$ cat src/rtl/tsense_monitor.sv
// Temperature monitor behind the LM07 SPI reader: captures each reading on CS rise,
// keeps a 4-sample moving average, min/max, a hysteretic over-temp alarm and a stale flag.
module tsense_monitor #(
  parameter logic [7:0] T_HIGH  = 8'd40,
  parameter logic [7:0] T_LOW   = 8'd35,
  parameter int         TIMEOUT = 64
) (
  input  logic       SYSCLK,
  input  logic       RSTN,
  input  logic       CS_IN,
  input  logic [7:0] TEMP_IN,
  input  logic       CLR_MINMAX,
  output logic [7:0] AVG_OUT,
  output logic [7:0] TMIN,
  output logic [7:0] TMAX,
  output logic       ALARM,
  output logic       STALE,
  output logic       VALID,
  output logic [7:0] NSAMP
);

  localparam logic [7:0] TO_CNT = 8'(TIMEOUT);

  logic       cs_q;
  logic       first_q, first_d;
  logic       mm_init_q, mm_init_d;
  logic [7:0] w0_q, w1_q, w2_q, w3_q;
  logic [7:0] w0_d, w1_d, w2_d, w3_d;
  logic [9:0] sum_q, sum_d;
  logic       v1_q;
  logic [7:0] avg_q, avg_d;
  logic       alarm_q, alarm_d;
  logic       valid_q;
  logic [7:0] tmin_q, tmin_d;
  logic [7:0] tmax_q, tmax_d;
  logic [7:0] nsamp_q, nsamp_d;
  logic [7:0] stale_cnt_q, stale_cnt_d;
  logic       cap;
  logic [7:0] avg_new;

  assign cap     = CS_IN & ~cs_q;
  assign avg_new = sum_q[9:2];

  always_comb begin
    first_d     = first_q;
    mm_init_d   = mm_init_q;
    w0_d        = w0_q;
    w1_d        = w1_q;
    w2_d        = w2_q;
    w3_d        = w3_q;
    sum_d       = sum_q;
    nsamp_d     = nsamp_q;
    tmin_d      = tmin_q;
    tmax_d      = tmax_q;
    avg_d       = avg_q;
    alarm_d     = alarm_q;

    if (cap) begin
      // First capture preloads the whole window so the average has no warm-up bias.
      if (first_q) begin
        w0_d    = TEMP_IN;
        w1_d    = TEMP_IN;
        w2_d    = TEMP_IN;
        w3_d    = TEMP_IN;
        first_d = 1'b0;
      end else begin
        w0_d = TEMP_IN;
        w1_d = w0_q;
        w2_d = w1_q;
        w3_d = w2_q;
      end
      sum_d   = 10'(w0_d) + 10'(w1_d) + 10'(w2_d) + 10'(w3_d);
      nsamp_d = (nsamp_q == 8'hFF) ? nsamp_q : nsamp_q + 8'd1;
      if (mm_init_q || CLR_MINMAX) begin
        tmin_d    = TEMP_IN;
        tmax_d    = TEMP_IN;
        mm_init_d = 1'b0;
      end else begin
        tmin_d = (TEMP_IN < tmin_q) ? TEMP_IN : tmin_q;
        tmax_d = (TEMP_IN > tmax_q) ? TEMP_IN : tmax_q;
      end
    end else if (CLR_MINMAX) begin
      mm_init_d = 1'b1;
    end

    if (v1_q) begin
      avg_d = avg_new;
      if (avg_new >= T_HIGH) begin
        alarm_d = 1'b1;
      end else if (avg_new <= T_LOW) begin
        alarm_d = 1'b0;
      end
    end

    if (cap) begin
      stale_cnt_d = 8'd0;
    end else if (stale_cnt_q == TO_CNT) begin
      stale_cnt_d = stale_cnt_q;
    end else begin
      stale_cnt_d = stale_cnt_q + 8'd1;
    end
  end

  always_ff @(posedge SYSCLK) begin
    if (!RSTN) begin
      cs_q        <= 1'b1;
      first_q     <= 1'b1;
      mm_init_q   <= 1'b1;
      w0_q        <= 8'd0;
      w1_q        <= 8'd0;
      w2_q        <= 8'd0;
      w3_q        <= 8'd0;
      sum_q       <= 10'd0;
      v1_q        <= 1'b0;
      avg_q       <= 8'd0;
      alarm_q     <= 1'b0;
      valid_q     <= 1'b0;
      tmin_q      <= 8'd0;
      tmax_q      <= 8'd0;
      nsamp_q     <= 8'd0;
      stale_cnt_q <= 8'd0;
    end else begin
      cs_q        <= CS_IN;
      first_q     <= first_d;
      mm_init_q   <= mm_init_d;
      w0_q        <= w0_d;
      w1_q        <= w1_d;
      w2_q        <= w2_d;
      w3_q        <= w3_d;
      sum_q       <= sum_d;
      v1_q        <= cap;
      avg_q       <= avg_d;
      alarm_q     <= alarm_d;
      valid_q     <= v1_q;
      tmin_q      <= tmin_d;
      tmax_q      <= tmax_d;
      nsamp_q     <= nsamp_d;
      stale_cnt_q <= stale_cnt_d;
    end
  end

  assign AVG_OUT = avg_q;
  assign TMIN    = tmin_q;
  assign TMAX    = tmax_q;
  assign ALARM   = alarm_q;
  assign STALE   = (stale_cnt_q == TO_CNT);
  assign VALID   = valid_q;
  assign NSAMP   = nsamp_q;

endmodule
$ cat config.mk
export PLATFORM = asap7
export DESIGN_NAME = tsense_monitor
export DESIGN_NICKNAME = d
export VERILOG_FILES = /design/src/rtl/tsense_monitor.sv
export SDC_FILE = /design/constraint.sdc
export NUM_CORES = 1
export LEC_CHECK = 0
export BUFFER_PORTS_ARGS = -buffer_cell BUFx2_ASAP7_75t_R
export CAP_MARGIN = 15
export CORE_MARGIN = 0.75
export CORE_UTILIZATION = 54
export CORNER = BC
export DETAILED_ROUTE_END_ITERATION = 16
export PLACE_DENSITY = 0.78
export SETUP_SLACK_MARGIN = 10.0
export SLEW_MARGIN = 0
export SYNTH_ARGS = -nofsm -noshare
export SYNTH_HDL_FRONTEND = slang
export SYNTH_SLANG_ARGS = --single-unit
export TNS_END_PERCENT = 20
$ cat constraint.sdc
# times in ps, capacitances in fF
create_clock -name SYSCLK -period 350 [get_ports SYSCLK]
set_input_delay 17.5 -clock SYSCLK [delete_from_list [all_inputs] [get_ports SYSCLK]]
set_output_delay 17.5 -clock SYSCLK [all_outputs]
set_load 1 [all_outputs]
==> results by stage, run 1 <==
Global route:
- The number of global-route vias before repair is 4,366.
- The pin count of the biggest net entering global routing is 41.
- The total routing resource utilization after global routing is 8.99%.
- The first global-routing pass estimated 1930 um of wire.
- For this run the aggregate overflow at the end of global routing stands at 0.

Synthesis:
- For this run, the leading register cell type out of synthesis is DFFHQNx1_ASAP7_75t_R.
- Sorting the synthesized cells by area gives the leading types as DFFHQNx1_ASAP7_75t_R, OA211x2_ASAP7_75t_R, NAND2x1_ASAP7_75t_R.
- The average instance area after synthesis is 0.133 um2.
- The count of different cell masters after synthesis is 46.
- The largest total area in the synthesized netlist belongs to DFFHQNx1_ASAP7_75t_R.
- For this run, the number of Yosys warnings is 1.
- The top cell type by area accounts for 33.2% of the synthesized area.
- In the synthesized netlist the async set-or-reset flop fraction comes to 0%.
- After synthesis the cells add up to 68.6 um2.
- The number of instances in the synthesized netlist is 514.
- The number of nets in the synthesized netlist is 537.
- Counting instances in the post-synthesis netlist gives the leading cell types as DFFHQNx1_ASAP7_75t_R, INVx1_ASAP7_75t_R, OA211x2_ASAP7_75t_R, NAND2x1_ASAP7_75t_R, AO21x1_ASAP7_75t_R.
- The flop and latch count out of synthesis is 78.
- DFFHQNx1_ASAP7_75t_R is the most common cell in the netlist.
- The register area share after synthesis is 33.2%.

Pwr:
- The leakage power total is 49.2 nW.
- The clock network is responsible for 29.9% of the overall power.
- In this run, the combinational gates consume 31.4% of the power.
- For this design the ratio of total power to cell area is 12,600 mW/mm2.
- The largest voltage drop on the vdd net is 6700 uV.
- In this run switching power makes up 28.7% of total power.
- The analysis attributes to net switching a power of 0.276 mW.
- Cell internal power was estimated by the tool at 0.687 mW.
- Sequential cells account for 38.7% of the total power.

STA:
- The max-slew violation count is 0.
- Setup violations remaining at the end of the flow were counted as 0.
- The achievable clock frequency is 3060 MHz.
- The transition time at the pin with the least slew margin is 96.4 ps.
- Setup repair after global routing left no endpoint under its margin.
- After layout, the worst path uses 93.5% of the clock period.
- Hold is met by 5.17 ps.
- The routed design could run at a clock period as short as 327 ps.
- The final hold violation count is 0.
- Clock skew on the completed layout was measured at 2.70 ps.
- The worst-case headroom to the max-slew limit is 69.9%.

Run status:
- The flow ran to the end, and the final reports show no timing, DRC or antenna violations.

Worst setup path:
- In this design, the stage delay of the slowest critical-path cell is 47 ps.
- The slowest cell on the critical path is FAx1_ASAP7_75t_R.
- The biggest fanout along the worst timing path is 22.
- The kind of end point of the critical path is a flop.
- The signal on the critical path passes through BUFx6f -> NOR2x1 -> AO21x1 -> FAx1 -> INVx1 -> FAx1 -> XNOR2x2 -> AND4x1 -> AO31x2 -> AO21x1 -> AO211x2.
- Data on the critical path is required at its endpoint by 390 ps.
- The category of the worst setup path launch point is a flop.
- The worst path arrival time is 367 ps.
- The type of the worst setup path is flop to flop.

Layout:
- The repair_antennas step left the layout with diodes totalling 0.
- For this run, the post-layout net count is 592.
- Once layout is done, the placed cells without fillers occupy 76.4 um2.
- Once layout is complete, the cells apart from fillers number 656.
- Compared with the post-synthesis result, the final layout area differs by 11.3%.
- Cells with a size suffix above 1 make up 43.7% of the layout.

Floorplanning:
- For this configuration, the core starts out at a cell density of 55.2%.
- The die height is 12.8 um.
- The number of top-level pins is 47.
- In this run the core area contains 41 standard-cell rows.
- The area of the placeable core is 124 um2.
- The floorplan die area is 163 um2.
- The die width is 12.8 um.

CTS:
- For this design, the sink count on the clock tree is 78.
- At the later pin of the worst-skew pair, clock insertion delay measures 48 ps.
- TritonCTS built the clock tree.
- The worst-case clock buffer depth is 2.
- Clock-pin slew was measured on the worst setup and hold paths at 17 ps.
- Clock tree synthesis selected as its root buffer the cell BUFx4_ASAP7_75t_R.
- The number of gates resized after CTS was 0.
- The clock buffer count from CTS is 9.
- In this run the number of H-tree levels came out at 3.

Placed design:
- After detailed placement, the total cell area comes to 73.2 um2.
- The cell total after placement is 630.
- The half-perimeter wire length after placement is 848 um.
- The number of buffers inserted by port buffering is 46.
- The congestion estimate from routability-driven global placement came to 0.537.

Routing:
- After the first detailed-routing iteration, the DRC count stood at 62.
- The routed layout has 4,643 vias.
- After detailed routing, the average wire length per cell comes to 1.76 um.
- The total routed wirelength is 1150 um.
- The detailed-routing iteration count for the pre-antenna-repair pass is 3.
- In this run the remaining antenna-violating nets after routing total 0.
- In the routed layout, each cell is associated on average with a via count of 7.08.
- After detailed routing, the number of remaining DRC violations is 0.

Flow run:
- The max capacitance violation total is 0.

Hold path:
- In this run the worst hold path is classified as primary input to flop.
[sequential cells by signal, indices dropped and copies added, names as in the netlist]
signal / flops
AVG_OUT: 8
NSAMP: 8
TMAX: 8
TMIN: 8
stale_cnt_q: 8
sum_q: 8
w0_q: 8
w1_q: 8
w2_q: 8
ALARM: 1
VALID: 1
cs_q: 1
first_q: 1
mm_init_q: 1
v1_q: 1
[final timing paths]
| kind | end | start | slack (ps) | depth (start not counted) |
|---|---|---|---|---|
| max | sum_q[8] | first_q | 23 | 11 |
| min | w0_q[7] | TEMP_IN[7] | 5 | 2 |
| max reg2reg | sum_q[8] | first_q | 23 | 11 |
| min reg2reg | NSAMP[7] | NSAMP[7] | 39 | 1 |
[stage by stage]
stage               total power, mW  worst slack (ps)  utilization (%)  setup TNS [ps]
global placement              0.673             0.865             58.9               0
detailed placement            0.676             -6.52             58.9           -9.11
finish                        0.964              22.9             61.4               0
floorplan                     0.641             -7.99                -           -10.2
global route                  0.991              12.3             61.4               0
CTS                           0.965              15.5             61.2               0
[worst max-delay path, delay by kind of cell (launching register included)]
kind	cells	cell delay, ps
AOI/OAI and AO/OA	4	78
xor gates and xnor gates	1	29
adders and majority gates	2	93
buffers and inverters	2	35
DFF	1	43
and+or+nand+nor	2	38
[power by group through the flow]
stage	combinational (mW)	sequential [mW]	clock [mW]
after CTS	0.302	0.373	0.290
final	0.303	0.373	0.288
after global placement	0.288	0.385	0
after global routing	0.317	0.374	0.300
after detailed placement	0.291	0.386	0
after floorplan	0.257	0.384	0
[area by class of cell]
type	instances	area, um2
inverters	75	3.28
fillers	650	48.0
clock buffers	16	2.32
flip-flops and latches	78	22.7
well taps	82	2.39
repair buffers	72	5.64
multi-input cells	333	40.0
[repair_timing]
item / CTS / global route
cloned: 0 / 0
endpoints found under the hold margin: 2 / 0
hold buffers: 3 / 0
setup buffers: 4 / 3
pin swaps: 3 / 1
setup endpoints to repair: 3 / 2
[cell families after synthesis]
logic type	count (synthesis)	synth area share [%]
AO/OA/AOI/OAI	152	27.9
XOR/XNOR	32	7.55
adder cells (fa/ha/maj)	16	4.23
buffers and inverters	103	8.57
flip-flops	78	33.2
AND/OR/NAND/NOR	133	18.6
[routing by layer]
metal	global-route usage, %	up-vias	wire length [um]
M1	-	1850	-
M2	19.9	2554	459
M3	18.4	203	579
M4	2.66	36	82
M5	2.99	0	32
M6	0	0	0
M7	0	-	0
[cell usage in the layout, fill, tap and decap left out, drive strengths merged]
master / Yosys / layout
BUF: 28 / 88
DFFHQN: 78 / 78
INV: 75 / 75
OA211: 56 / 56
NAND2: 47 / 47
AO21: 35 / 35
AND2: 23 / 23
XOR2: 20 / 20
OR2: 18 / 18
XNOR2: 12 / 12
FA: 11 / 11
AO22: 10 / 10
NOR2: 9 / 9
AOI21: 9 / 9
AND3: 9 / 9
AO211: 9 / 9
AND4: 7 / 7
OA22: 6 / 6
OR3: 6 / 6
AND5: 6 / 6
MAJ: 5 / 5
OA21: 4 / 4
OAI21: 4 / 4
NOR3: 4 / 4
AO221: 3 / 3
OA31: 3 / 3
AO31: 3 / 3
AO32: 3 / 3
AOI22: 2 / 2
OR5: 2 / 2
OR4: 2 / 2
AOI211: 2 / 2
OAI22: 2 / 2
OA221: 1 / 1
No activity file was read; power rests on OpenSTA's default activity.
==> run 2, diff against run 1 <==
--- a/config.mk
+++ b/config.mk
@@ -11,6 +11,7 @@
 export CORE_UTILIZATION = 54
 export CORNER = BC
 export DETAILED_ROUTE_END_ITERATION = 16
+export MAX_ROUTING_LAYER = M5
 export PLACE_DENSITY = 0.78
 export SETUP_SLACK_MARGIN = 10.0
 export SLEW_MARGIN = 0
==> run 2 against run 1 <==
  * Global-route usage rose by 2.9 points
  * Sequential share of layout area down 0.27 points
  * Clock skew rose by 0.21 ps
  * Via count decreased by 0.60%
  * Clock power is 19% higher
  * Cell count up 0.30%
  * Sequential cell count stayed put
  * Worst hold slack improved by 4.2 ps
  * Clock-buffer cell count decreased by 1
  * Critical path type unchanged
  * Critical endpoint is now sum_q[7]
  * Highest routed layer unchanged
==> results by stage, run 2 (synthesized netlist as in run 1, its figures left out) <==
Run status:
- The flow ran to the end, and the final reports show no timing, DRC or antenna violations.

Routing:
- The routed length per instance is 1.78 um.
- The count of unresolved DRC violations after routing is 0.
- The mean number of vias per cell is 7.01.
- Before antenna repair, the detailed router went through 4 iterations.
- The detail route stage leaves a number of antenna-violating nets equal to 0.
- For this block, the initial DRC count from the detailed router was 94.
- The total routed wirelength is 1170 um.
- The detailed router placed 4,615 vias in this run.

CTS:
- The clock buffer count from CTS is 9.
- Post-CTS repair changed the size of 0 cells.
- The cell sitting at the root of the clock tree is a BUFx4_ASAP7_75t_R.
- The number of sinks on the clock net is 78.
- TritonCTS built the clock tree.
- The worst-case clock buffer depth is 2.
- For the worst-skew pair, the clock arrives at the later sink with an insertion delay of 48 ps.
- The clock-pin slew on the worst setup and hold paths is 19 ps.
- In this run the number of H-tree levels came out at 3.

Placed design:
- The half-perimeter wire length after placement is 861 um.
- The number of buffers inserted by port buffering is 46.
- The cell area reported after detailed placement is 73.3 um2.
- The cell total after placement is 631.
- The congestion estimate from routability-driven global placement came to 0.633.

Layout:
- The top cell types in the final layout, fill and taps aside, are DFFHQNx1_ASAP7_75t_R, INVx1_ASAP7_75t_R, OA211x2_ASAP7_75t_R.
- Leaving out fill and tap cells, the most frequent cell in the layout is DFFHQNx1_ASAP7_75t_R.
- The finished layout holds 658 standard cells, fillers aside.
- The post-layout utilization of the core is 62.0%.
- The number of antenna cells inserted is 0.
- Compared with the post-synthesis result, the final layout area differs by 12.4%.
- The post-route cell area is 77.1 um2.
- The share of final-layout standard cells stronger than drive strength 1 is 43.9%.
- The number of nets at the end of the flow is 594.

STA:
- On the final layout, the worst clock skew is 2.91 ps.
- The share of the clock period used by the worst path is 93.3%.
- The total setup violations reported at the end of the flow is 0.
- Based on the critical path, the design can be clocked at up to 3060 MHz.
- Measured against its own limit, the worst slew margin works out to 66.3%.
- The final hold violation count is 0.
- Counting I/O delays and the setup requirement, the final critical path takes 327 ps.
- The max-slew violation count is 0.
- The transition time at the pin with the least slew margin is 108 ps.
- Setup repair after global routing left no endpoint under its margin.

Worst setup path:
- The endpoint identified for the worst register-to-register timing path is sum_q[7].
- The number of cells on the worst reg-to-reg path is 11.
- The required time at the worst-slack endpoint is 390 ps.
- The worst path arrival time is 367 ps.
- The setup slack on the worst flop-to-flop path is 23 ps.
- Following the worst setup path forward leads to its endpoint at sum_q[7].
- STA classifies the critical path endpoint as a flop.
- The type of the worst setup path is flop to flop.
- The launching point of the worst reg2reg path is first_q.
- The worst setup path is launched from a flop.
- The launching instance or port of the critical path is first_q.
- The biggest fanout along the worst timing path is 23.

Hold path:
- The worst min-delay path category is primary input to flop.

Floorplanning:
- For this design the top-level I/O count stands at 47.
- In this run the horizontal extent of the chip is 12.8 um.
- The die covers 163 um2.
- The initial core utilization is 55.2%.
- Measured along the y axis, the die boundary spans 12.8 um.
- The total number of placement rows is 41.
- In this run the standard cell core region covers 124 um2.

Global route:
- The pin count of the biggest net entering global routing is 41.
- The first-pass GRT wire length is 1950 um.
- The number of global-route vias before repair is 4,425.
- The total grt overflow is 0.
- The total routing resource utilization after global routing is 11.9%.

Flow run:
- Max-cap violations in this run came to 0.

Pwr:
- The leakage power total is 49.9 nW.
- The total chip power is 1.02 mW.
- For this design the ratio of total power to cell area is 13,200 mW/mm2.
- The largest voltage drop on the vdd net is 8350 uV.
-- run 2: stage by stage --
stage,setup TNS (ps),hold WS (ps),worst slack [ps]
after floorplan,-10.2,22.7,-7.99
after global placement,-0.350,37.2,-0.350
after detailed placement,-4.64,37.4,-4.64
after CTS,0,8.59,15.8
after global routing,0,7.23,13.4
final,0,9.40,23.3
-- run 2: area by class of cell --
cell class | instances | area (um2)
fillers | 629 | 47.3
clock inverters | 1 | 0.0729
inverters | 75 | 3.28
clock buffers | 15 | 2.77
multi-input cells | 333 | 40.0
flip-flops and latches | 78 | 22.7
well taps | 82 | 2.39
repair buffers | 74 | 5.82
-- run 2: timing repair --
action | CTS | global route
pin swaps | 3 | 1
setup buffers | 5 | 3
endpoints found under the hold margin | 2 | 0
cloned | 0 | 0
setup endpoints to repair | 3 | 2
hold buffers | 3 | 0
-- run 2: per-layer routing --
layer  GRT usage, %  routed length (um)
M2             20.4                 479
M5             3.01                  30
M7                -                   0
M6                -                   0
M4             1.95                  64
M3             19.0                 597
-- run 2: report_power, final --
group          leakage (nW)  internal [mW]  switching (mW)  total [mW]
Sequential             12.7          0.358          0.0149       0.373
Combinational          34.7          0.160           0.145       0.305
Clock                  2.60          0.218           0.125       0.343
-- run 2: worst min-delay path by stage --
| stage | endpoint | cells after the start | start |
|---|---|---|---|
| floorplan | cs_q | 1 | CS_IN |
| global placement | cs_q | 2 | CS_IN |
| detailed placement | cs_q | 2 | CS_IN |
| CTS | cs_q | 4 | CS_IN |
| global route | cs_q | 4 | CS_IN |
| finish | cs_q | 4 | CS_IN |
-- run 2: critical path, cell delays in order, from the launching register on --
cell and delay [ps]:
DFFHQNx1_ASAP7_75t_R 43, BUFx6f_ASAP7_75t_R 22, NAND2x1_ASAP7_75t_R 15, XNOR2x2_ASAP7_75t_R 28
FAx1_ASAP7_75t_R 53, NOR2x1_ASAP7_75t_R 19, FAx1_ASAP7_75t_R 22, MAJx2_ASAP7_75t_R 28
OA221x2_ASAP7_75t_R 25, AOI211x1_ASAP7_75t_R 15, XOR2x2_ASAP7_75t_R 28, AO22x1_ASAP7_75t_R 15
==> run 3, diff against run 2 <==
--- a/config.mk
+++ b/config.mk
@@ -5,12 +5,13 @@
 export SDC_FILE = /design/constraint.sdc
 export NUM_CORES = 1
 export LEC_CHECK = 0
-export BUFFER_PORTS_ARGS = -buffer_cell BUFx2_ASAP7_75t_R
+export BUFFER_PORTS_ARGS = -buffer_cell BUFx4_ASAP7_75t_R
 export CAP_MARGIN = 15
 export CORE_MARGIN = 0.75
 export CORE_UTILIZATION = 54
 export CORNER = BC
 export DETAILED_ROUTE_END_ITERATION = 16
+export GPL_ROUTABILITY_DRIVEN = 0
 export MAX_ROUTING_LAYER = M5
 export PLACE_DENSITY = 0.78
 export SETUP_SLACK_MARGIN = 10.0
==> run 3 against run 2 <==
  * Via count increased by 0.50%
  * Total power decreased by 11%
  * Maximum frequency decreased by 2.0%
  * Design area decreased by 0.55%
  * Critical path type unchanged
  * Largest cell class unchanged
==> results by stage, run 3 (synthesized netlist as in run 1, its figures left out) <==
Floorplanning:
- The floorplan die area is 163 um2.
- The die width is 12.8 um.
- The die is 12.8 um tall.
- The area of the placeable core is 124 um2.
- During I/O placement, the number of pins put on the boundary was 47.
- The initial utilization of the core area, before any placement, comes to 55.2%.
- The floorplan has 41 rows.

Placed design:
- Once detailed placement completed, the half-perimeter wirelength came to 833 um.
- OpenSTA, run right after detailed placement, puts the worst setup slack at -10.4 ps.
- Once placement finished, the instance area stood at 74.2 um2.
- The number of buffers inserted by port buffering is 46.

Routing:
- The length of routed M4 wiring is 66 um.
- Dividing the detail-routed wire length by the instance count gives 1.78 um.
- The detailed router put a total of 472 um of wire on M2.
- After detailed routing, the number of remaining DRC violations is 0.
- The number of routed nets with antenna violations is 0.
- Dividing the detail-routed via count by the number of cells gives 7.15.
- The detailed-routing iteration count for the pre-antenna-repair pass is 4.
- The first routing iteration left 127 violations.
- After detailed routing, the M3 layer carries 583 um of wire.
- Wires add up to 1150 um.
- The final route contains 4,638 vias.

Layout:
- In the final layout, the multi-input gates occupy 40.0 um2.
- For this run, the post-layout net count is 585.
- 0 antenna diodes ended up in the layout.
- The leading cell type in the layout, fill and taps excluded is DFFHQNx1_ASAP7_75t_R.
- Relative to the synthesized area, the layout overhead comes to 11.7%.
- The library cells used most frequently in the layout, excluding fill and tap cells, are DFFHQNx1_ASAP7_75t_R, INVx1_ASAP7_75t_R, OA211x2_ASAP7_75t_R.
- The number of fill cells is 617.
- The post-layout utilization of the core is 61.6%.
- The register area is 22.8 um2.
- The share of final-layout standard cells stronger than drive strength 1 is 43.2%.
- The finished cells cover 76.6 um2.

CTS:
- TritonCTS built the clock tree.
- The root buffer cell chosen for the clock tree is BUFx4_ASAP7_75t_R.
- Clock-pin slew was measured on the worst setup and hold paths at 17 ps.
- The number of levels the H-tree was split into is 3.
- The clock buffer count from CTS is 9.
- The worst-case clock buffer depth is 2.
- The number of sinks on the clock net is 78.
- The later-pin clock latency in the skew report is 48 ps.

Worst setup path:
- In this run the worst path has a maximum fanout of 9.
- The worst path arrival time is 373 ps.
- The critical path is of the flop to flop type.
- The setup slack on the worst flop-to-flop path is 17 ps.
- At the worst endpoint, the required time is 390 ps.
- The worst setup path is launched from a flop.
- The worst setup path is captured at a flop.

Pwr:
- Per report_power, the clock group accounts for 24.8% of the total.
- Of the total power, combinational logic draws 34.0%.
- The internal power consumption is 0.630 mW.
- Dividing total power by cell area gives a power density of 11,800 mW/mm2.
- The power dissipated by switching net loads is 0.276 mW.
- The switching power share of the total is 30.5%.
- The largest voltage drop on the vdd net is 5980 uV.
- The leakage power total is 49.8 nW.
- The fraction of power consumed by sequential logic is 41.2%.

STA:
- Setup repair after global routing could not meet its margin everywhere.
- The total setup violations reported at the end of the flow is 0.
- The clock period minus final worst setup slack is 333 ps.
- The slack of the critical path is 16.7 ps.
- The largest clock skew in the final design is 3.63 ps.
- Headroom to the max-slew limit came out at 66.1%.
- The share of the clock period used by the worst path is 95.2%.
- Static timing analysis puts the maximum clock frequency at 3000 MHz.
- The max-slew violation count is 0.
- The transition time at the pin with the least slew margin is 109 ps.
- The final setup TNS is 0 ps.
- The final hold violation count is 0.

Global route:
- The number of global-route vias before repair is 4,352.
- The first global-routing pass estimated 1950 um of wire.
- The pin count of the biggest net entering global routing is 66.
- The total routing resource utilization after global routing is 11.8%.
- The total overflow left after global routing is 0.

Flow run:
- The tool flagged a number of max-cap violations equal to 0.

Hold path:
- The worst min-delay path category is primary input to flop.

Run status:
- The flow ran to the end, and the final reports show no timing, DRC or antenna violations.
run 3: final timing paths:
| path | startpoint | to | cells after the start |
|---|---|---|---|
| worst max-delay path | first_q | sum_q[8] | 12 |
| worst min-delay path | TEMP_IN[7] | w0_q[7] | 2 |
| worst max register to register | first_q | sum_q[8] | 12 |
| worst min register to register | NSAMP[7] | NSAMP[7] | 1 |
run 3: power groups by stage:
| stage | combinational, mW | clock, mW | sequential [mW] |
|---|---|---|---|
| 3_3_place_gp | 0.292 | 0 | 0.386 |
| 3_5_place_dp | 0.295 | 0 | 0.386 |
| 6_report | 0.308 | 0.224 | 0.373 |
| 4_1_cts | 0.308 | 0.228 | 0.374 |
| 2_1_floorplan | 0.257 | 0 | 0.384 |
| 5_1_grt | 0.322 | 0.238 | 0.374 |
run 3: area by class of cell:
type | instances | share of cell area (%)
Sequential cell | 78 | 29.7
Multi-Input combinational cell | 333 | 52.2
Clock inverter | 2 | 0.190
Timing Repair Buffer | 65 | 8.49
Inverter | 75 | 4.28
Tap cell | 82 | 3.12
Clock buffer | 14 | 2.05
run 3: metrics by stage:
step	cells	hold WS, ps	power (mW)
2_1_floorplan	514	22.7	0.641
5_1_grt	649	1.52	0.934
6_report	649	3.83	0.906
4_1_cts	648	2.09	0.909
3_3_place_gp	625	38.4	0.678
3_5_place_dp	625	38.9	0.681
run 3: metal layers:
metal | vias up | part of all wire [%] | track usage, %
M2 | 2570 | 41 | 20.5
M5 | 0 | 2.6 | 3.04
M1 | 1836 | - | -
M7 | - | 0 | -
M4 | 32 | 5.7 | 2.12
M3 | 200 | 51 | 18.6
M6 | 0 | 0 | -
run 3: timing repair:
item / CTS / global route
pin swaps: 3 / 2
gates resized for setup: 0 / 1
setup endpoints to repair: 4 / 3
hold buffers: 2 / 0
hold endpoints to repair: 1 / 0
setup buffers: 5 / 1
run 3: critical path, cell delays in order, from the launching register on:
cell and delay (ps):
DFFHQNx2_ASAP7_75t_R 51, BUFx6f_ASAP7_75t_R 20, NOR2x1_ASAP7_75t_R 12, AO21x1_ASAP7_75t_R 24, FAx1_ASAP7_75t_R 43, INVx1_ASAP7_75t_R 13, FAx1_ASAP7_75t_R 41, BUFx3_ASAP7_75t_R 19
XNOR2x2_ASAP7_75t_R 24, AND4x1_ASAP7_75t_R 24, AO31x2_ASAP7_75t_R 20, AO21x1_ASAP7_75t_R 13, AO211x2_ASAP7_75t_R 20
